--- config.mk ---
export PLATFORM = ihp-sg13g2
export DESIGN_NAME = dmem_wait_responder_flat
export DESIGN_NICKNAME = d
export VERILOG_FILES = /design/src/rtl/dmem_wait_responder_if.sv /design/src/rtl/dmem_wait_responder.sv /design/src/flat_wrapper.sv
export SDC_FILE = /design/constraint.sdc
export NUM_CORES = 2
export LEC_CHECK = 0
export ABC_AREA = 1
export ABC_CLOCK_PERIOD_IN_PS = 1350
export BUFFER_PORTS_ARGS = -buffer_cell sg13g2_buf_2
export CORE_ASPECT_RATIO = 1.75
export CORE_UTILIZATION = 57
export CTS_BUF_LIST = sg13g2_buf_4 sg13g2_buf_8
export DETAILED_ROUTE_END_ITERATION = 6
export GPL_TIMING_DRIVEN = 0
export PLACE_DENSITY_LB_ADDON = 0.1
export SLEW_MARGIN = 20
export SYNTH_ARGS = -nofsm -noshare
export SYNTH_HDL_FRONTEND = slang
export SYNTH_SLANG_ARGS = --single-unit
export TNS_END_PERCENT = 1
--- constraint.sdc ---
create_clock -name clk -period 1.35 [get_ports clk]
set_clock_uncertainty 0.15 [all_clocks]
set_input_delay 0.27 -clock clk [delete_from_list [all_inputs] [get_ports clk]]
set_output_delay 0.27 -clock clk [all_outputs]
set_load 0.02 [all_outputs]
--- src/rtl/dmem_wait_responder_if.sv ---
// Load/store handshake bundle between the core (master) and dmem_wait_responder (slave).
interface dmem_wait_responder_if;
    logic        req;
    logic        we;
    logic [31:0] addr;
    logic [31:0] wdata;
    logic [3:0]  wstrb;
    logic [31:0] rdata;
    logic        ready;
    logic        err;

    modport master (
        output req, we, addr, wdata, wstrb,
        input  rdata, ready, err
    );

    modport slave (
        input  req, we, addr, wdata, wstrb,
        output rdata, ready, err
    );
endinterface

--- src/rtl/dmem_wait_responder.sv ---
// Data-memory responder with req/ready handshake and WAIT programmable wait states.
// Define DMEM_BYTE_STROBE_EN to make stores honour wstrb; otherwise stores write all four bytes.
module dmem_wait_responder #(
    parameter int DEPTH = 64,
    parameter int WAIT  = 2
) (
    input  logic                 clk,
    input  logic                 reset,
    dmem_wait_responder_if.slave bus
);
    localparam int AW = $clog2(DEPTH);

    typedef enum logic [1:0] {
        ST_IDLE,
        ST_WAIT,
        ST_RESP
    } state_t;

    state_t        state_q, state_d;
    logic [3:0]    cnt_q, cnt_d;
    logic          we_q, we_d;
    logic          fault_q, fault_d;
    logic [AW-1:0] idx_q, idx_d;
    logic [31:0]   wdata_q, wdata_d;
    logic          ready_q, ready_d;
    logic          err_q, err_d;
    logic [31:0]   rdata_q, rdata_d;
    logic [3:0]    lanes;
    logic          accept;
    logic          req_fault;
    logic          mem_wr;
    logic [31:0]   mem_q [DEPTH];

    assign accept    = (state_q == ST_IDLE) && bus.req;
    assign req_fault = (bus.addr[1:0] != 2'b00) || (bus.addr[31:AW+2] != '0);
    assign mem_wr    = (state_q == ST_RESP) && we_q && !fault_q;

`ifdef DMEM_BYTE_STROBE_EN
    logic [3:0] wstrb_q, wstrb_d;

    always_comb begin
        wstrb_d = wstrb_q;
        if (accept) begin
            wstrb_d = bus.wstrb;
        end
    end

    always_ff @(posedge clk or negedge reset) begin
        if (!reset) begin
            wstrb_q <= 4'h0;
        end else begin
            wstrb_q <= wstrb_d;
        end
    end

    assign lanes = wstrb_q;
`else
    assign lanes = 4'hF;
`endif

    always_comb begin
        state_d = state_q;
        cnt_d   = cnt_q;
        we_d    = we_q;
        fault_d = fault_q;
        idx_d   = idx_q;
        wdata_d = wdata_q;
        ready_d = 1'b0;
        err_d   = 1'b0;
        rdata_d = rdata_q;
        case (state_q)
            ST_IDLE: begin
                if (bus.req) begin
                    we_d    = bus.we;
                    fault_d = req_fault;
                    idx_d   = bus.addr[AW+1:2];
                    wdata_d = bus.wdata;
                    cnt_d   = 4'(WAIT);
                    state_d = (WAIT > 0) ? ST_WAIT : ST_RESP;
                end
            end
            ST_WAIT: begin
                cnt_d = cnt_q - 4'd1;
                if (cnt_q <= 4'd1) begin
                    cnt_d   = 4'd0;
                    state_d = ST_RESP;
                end
            end
            ST_RESP: begin
                // ready/err/rdata are registered, so they appear in the cycle after RESP,
                // which is also the IDLE cycle where the next request can be sampled.
                ready_d = 1'b1;
                err_d   = fault_q;
                if (fault_q) begin
                    rdata_d = 32'h0;
                end else if (!we_q) begin
                    rdata_d = mem_q[idx_q];
                end
                state_d = ST_IDLE;
            end
            default: begin
                state_d = ST_IDLE;
            end
        endcase
    end

    always_ff @(posedge clk or negedge reset) begin
        if (!reset) begin
            state_q <= ST_IDLE;
            cnt_q   <= 4'd0;
            we_q    <= 1'b0;
            fault_q <= 1'b0;
            idx_q   <= '0;
            wdata_q <= 32'h0;
            ready_q <= 1'b0;
            err_q   <= 1'b0;
            rdata_q <= 32'h0;
        end else begin
            state_q <= state_d;
            cnt_q   <= cnt_d;
            we_q    <= we_d;
            fault_q <= fault_d;
            idx_q   <= idx_d;
            wdata_q <= wdata_d;
            ready_q <= ready_d;
            err_q   <= err_d;
            rdata_q <= rdata_d;
        end
    end

    // Memory is intentionally not reset; a reset during a transaction leaves state_q in IDLE,
    // so a pending store never reaches this write.
    always_ff @(posedge clk) begin
        if (mem_wr) begin
            for (int i = 0; i < 4; i++) begin
                if (lanes[i]) begin
                    mem_q[idx_q][8*i +: 8] <= wdata_q[8*i +: 8];
                end
            end
        end
    end

    assign bus.ready = ready_q;
    assign bus.err   = err_q;
    assign bus.rdata = rdata_q;
endmodule

--- src/flat_wrapper.sv ---
// flat-port wrapper written by rule: the top's interface ports become plain ports
module dmem_wait_responder_flat 
#(
    parameter int DEPTH = 64,
    parameter int WAIT  = 2
)
  (clk, reset, bus_req, bus_we, bus_addr, bus_wdata, bus_wstrb, bus_rdata, bus_ready, bus_err);
  dmem_wait_responder_if bus_i ();
  input  logic clk;
  input  logic reset;
  input wire logic [$bits(bus_i.req)-1:0] bus_req;
  input wire logic [$bits(bus_i.we)-1:0] bus_we;
  input wire logic [$bits(bus_i.addr)-1:0] bus_addr;
  input wire logic [$bits(bus_i.wdata)-1:0] bus_wdata;
  input wire logic [$bits(bus_i.wstrb)-1:0] bus_wstrb;
  output wire logic [$bits(bus_i.rdata)-1:0] bus_rdata;
  output wire logic [$bits(bus_i.ready)-1:0] bus_ready;
  output wire logic [$bits(bus_i.err)-1:0] bus_err;
  assign bus_i.req = bus_req;
  assign bus_i.we = bus_we;
  assign bus_i.addr = bus_addr;
  assign bus_i.wdata = bus_wdata;
  assign bus_i.wstrb = bus_wstrb;
  assign bus_rdata = bus_i.rdata;
  assign bus_ready = bus_i.ready;
  assign bus_err = bus_i.err;
  dmem_wait_responder #(.DEPTH(DEPTH), .WAIT(WAIT)) u_core (.clk(clk), .reset(reset), .bus(bus_i));
endmodule
==> key figures <==
Placed design
  – Dpl cells: 15150
  – GPL Wtd Cong: 0.6700
  – Detailed placer's ending HPWL: 734.9 mm
  – IO buf count: 101
  – Cell Area, Placed: 215500 um^2

Drt
  – DR pass1 iterations: 7
  – Routed Antenna Nets: 0
  – DR DRC count: 0
  – Initial DRC Count: 20750
  – Vias per inst: 7.374
  – Vias: 116200
  – DRT Wirelength: 929.2 mm
  – Routed length per instance: 58.98 um

STA
  – Worst setup margin: -0.9606 ns
  – Max-slew violation count: 0
  – Setup-failing EPs final: 2138
  – RSZ-0062 raised after global routing: true
  – Final hold vios: 0
  – Final Cycle Share: 171.2%
  – FMAX: 0.4328 GHz
  – Final min period: 2.311 ns
  – Max-fanout violation count: 29
  – Hold_ws: 0.1380 ns
  – Rel. slew slack: 68.14%
  – Worst-Margin Slew: 0.7990 ns

Critical path
  – Crit path DAT: 2.55 ns
  – Reg2reg setup slack: -0.96 ns
  – FF-to-FF Start: u_core.idx_q[2]$_DFFE_PN0P_
  – CP endpoint kind: register
  – Worst flop-to-flop path endpoint: u_core.bus.rdata[20]$_DFFE_PN0P_
  – CP max FO: 8
  – Startpoint Class: register
  – Worst Path Required: 1.59 ns
  – R2R cell count: 16
  – Crit Path Class: register to register

Finish
  – Fin cells: 15760
  – # fillers: 15660
  – Synth-to-layout area growth: 24.11%
  – Commonest non-fill, non-tap cells in the layout: nand2_1 (4732), dfrbpq_1 (2123), o21ai_1 (2106)
  – Commonest non-fill, non-tap cell in the layout: nand2_1
  – Proportion of layout cells with a drive suffix above 1: 17.02%
  – Fin area: 238700 um^2
  – Final net count: 15700

Die
  – DIE AREA: 380900 um^2
  – Die X: 474.1 um
  – Die span in y: 803.5 um
  – Initial Util: 57.42%
  – N_taps: 0
  – Ports: 106
  – Row cnt: 202
  – Core ar.: 335000 um^2

Hold path
  – Hold worst-path end: u_core.mem_q[35][12]$_DFFE_PP_
  – Beginning of the worst hold path: u_core.mem_q[35][12]$_DFFE_PP_
  – Worst Hold Class: register to register
  – Hold Crit Depth: 2

Clock tree
  – Clock buffer depth: 4
  – CTS tree: done
  – Clock transition at path regs: 0.04 ns
  – H-tree depth: 6
  – Clock Latency Late Sink: 0.54 ns
  – CTS Sinks: 2128
  – Number of buffers created by CTS: 339
  – CTS Root Cell: buf_8

Run
  – Count of maximum capacitance violations: 0

Synth
  – Cell type with the largest total area after synthesis: dfrbpq_1
  – Post-Syn Area: 192300 um^2
  – Top area cells in the synthesized netlist: dfrbpq_1 (54%), nand2_1 (19%), o21ai_1 (9.9%)
  – Post-synthesis average cell area: 16.06 um^2
  – Synth warn: 1
  – Synth cell types: 25
  – Sequential area share after synthesis: 54.20%
  – Share of the synthesized area in the top cell type: 54.20%
  – Register bit total from synthesis: 2128
  – Syn Inst Count: 11980

Global route
  – Largest net degree at the start of global routing: 9
  – GRT Total Usage: 30.26%
  – Initial antenna violation count: 42
  – Aggregate global routing overflow: 0
  – Vias in the first global route: 97670
  – First-pass GRT wire length: 1159 mm

Pwr
  – Worst vdd ir: 85.47 mV
  – Design Power: 209.7 mW
  – Leakage: 7663 nW
  – Cell Pwr Density: 878.6 nW/um^2

Run status
  – Status: finished with violations
  – Failing checks: fanout limit, setup timing
[Yosys cell counts, drive strengths merged]
library cell	number
buf	1082
a221oi	1
o21ai	2106
nor4	5
and2	1
a21oi	3
nor2	588
nand4	1
inv	61
nand2	5169
nand3	803
nor3	18
dfrbpq	2128
tiehi	1
nor2b	11
[where the power goes]
part | internal, mW | switching [mW]
registers | 89.8 | 1.21
clock network | 21.4 | 18.2
logic | 18.3 | 60.7
[metal layers]
layer	track usage, %	routed length, um	share of wire, %
Metal2	58.17	308800	33
Metal4	23.44	255800	28
Metal5	1.623	33680	3.6
Metal3	41.11	331000	36
[final cells by class]
| class | instances | area (um^2) | area share, % |
|---|---|---|---|
| buffer | 1080 | 19940 | 8.352 |
| multi-input combinational | 8706 | 70650 | 29.60 |
| tie | 2048 | 14860 | 6.226 |
| sequential | 2128 | 104300 | 43.67 |
| timing repair buffer | 1263 | 18940 | 7.935 |
| inverter | 61 | 382.8 | 0.1604 |
| antenna | 76 | 413.7 | 0.1733 |
| clock buffer | 393 | 9270 | 3.883 |
[stage by stage]
step / TNS (ns) / utilization, % / worst slack (ns)
2_1_floorplan: -22.18 / - / -0.05951
3_3_place_gp: -1066.77 / 62.13 / -1.289
3_5_place_dp: -3168.47 / 64.34 / -2.525
4_1_cts: -1480.87 / 69.81 / -0.8484
5_1_grt: -1467.56 / 71.17 / -0.9156
6_report: -1422.74 / 71.26 / -0.9606
[worst max-delay path by stage]
stage	start	to	slack [ns]	depth (start not counted)
after CTS	u_core.idx_q[0]$_DFFE_PN0P_	u_core.bus.rdata[7]$_DFFE_PN0P_	-0.85	17
after floorplan	u_core.idx_q[0]$_DFFE_PN0P_	u_core.mem_q[6][10]$_DFFE_PP_	-0.06	12
after global routing	u_core.idx_q[0]$_DFFE_PN0P_	u_core.bus.rdata[22]$_DFFE_PN0P_	-0.92	18
final	u_core.idx_q[2]$_DFFE_PN0P_	u_core.bus.rdata[20]$_DFFE_PN0P_	-0.96	16
after global placement	u_core.idx_q[1]$_DFFE_PN0P_	u_core.bus.rdata[9]$_DFFE_PN0P_	-1.29	16
after detailed placement	u_core.idx_q[2]$_DFFE_PN0P_	u_core.bus.rdata[18]$_DFFE_PN0P_	-2.52	17
[cell families (layout without fill, tap and decap cells)]
family | after synthesis | count (layout) | synth area share [%]
DFF | 2128 | 2128 | 54.20
buffers and inverters | 1143 | 2797 | 9.994
other | 1 | 2124 | 0.003773
AOI/OAI and AO/OA | 2110 | 2110 | 9.955
and+or+nand+nor | 6596 | 6596 | 25.85
[critical path: stages, from the launching register on]
cell and delay, ns:
dfrbpq_2 0.20, buf_16 0.08, nor2_2 0.08, buf_8 0.13, buf_8 0.12, buf_8 0.11, buf_4 0.27, nand3_1 0.15
nand2_1 0.08, nor2_1 0.04, nand2_1 0.09, nand2_1 0.22, nand2_1 0.10, nor2_2 0.09, nand2_2 0.05, nand2_2 0.13
nand2_1 0.06
[sequential cells by signal (all words and copies together) (netlist names)]
name and cells:
u_core.bus.err 1, u_core.bus.rdata 32, u_core.bus.ready 1, u_core.cnt_q 4, u_core.fault_q 1, u_core.idx_q 6, u_core.mem_q 2048, u_core.state_q 2
u_core.wdata_q 32, u_core.we_q 1
[timing repair]
action / CTS / global route
pin swaps: 130 / 120
gates resized for setup: 1572 / 567
hold endpoints to repair: 44 / 0
setup buffers: 64 / 23
hold buffers: 54 / 0
setup endpoints to repair: 2143 / 2171
No activity file was read; power rests on OpenSTA's default activity.
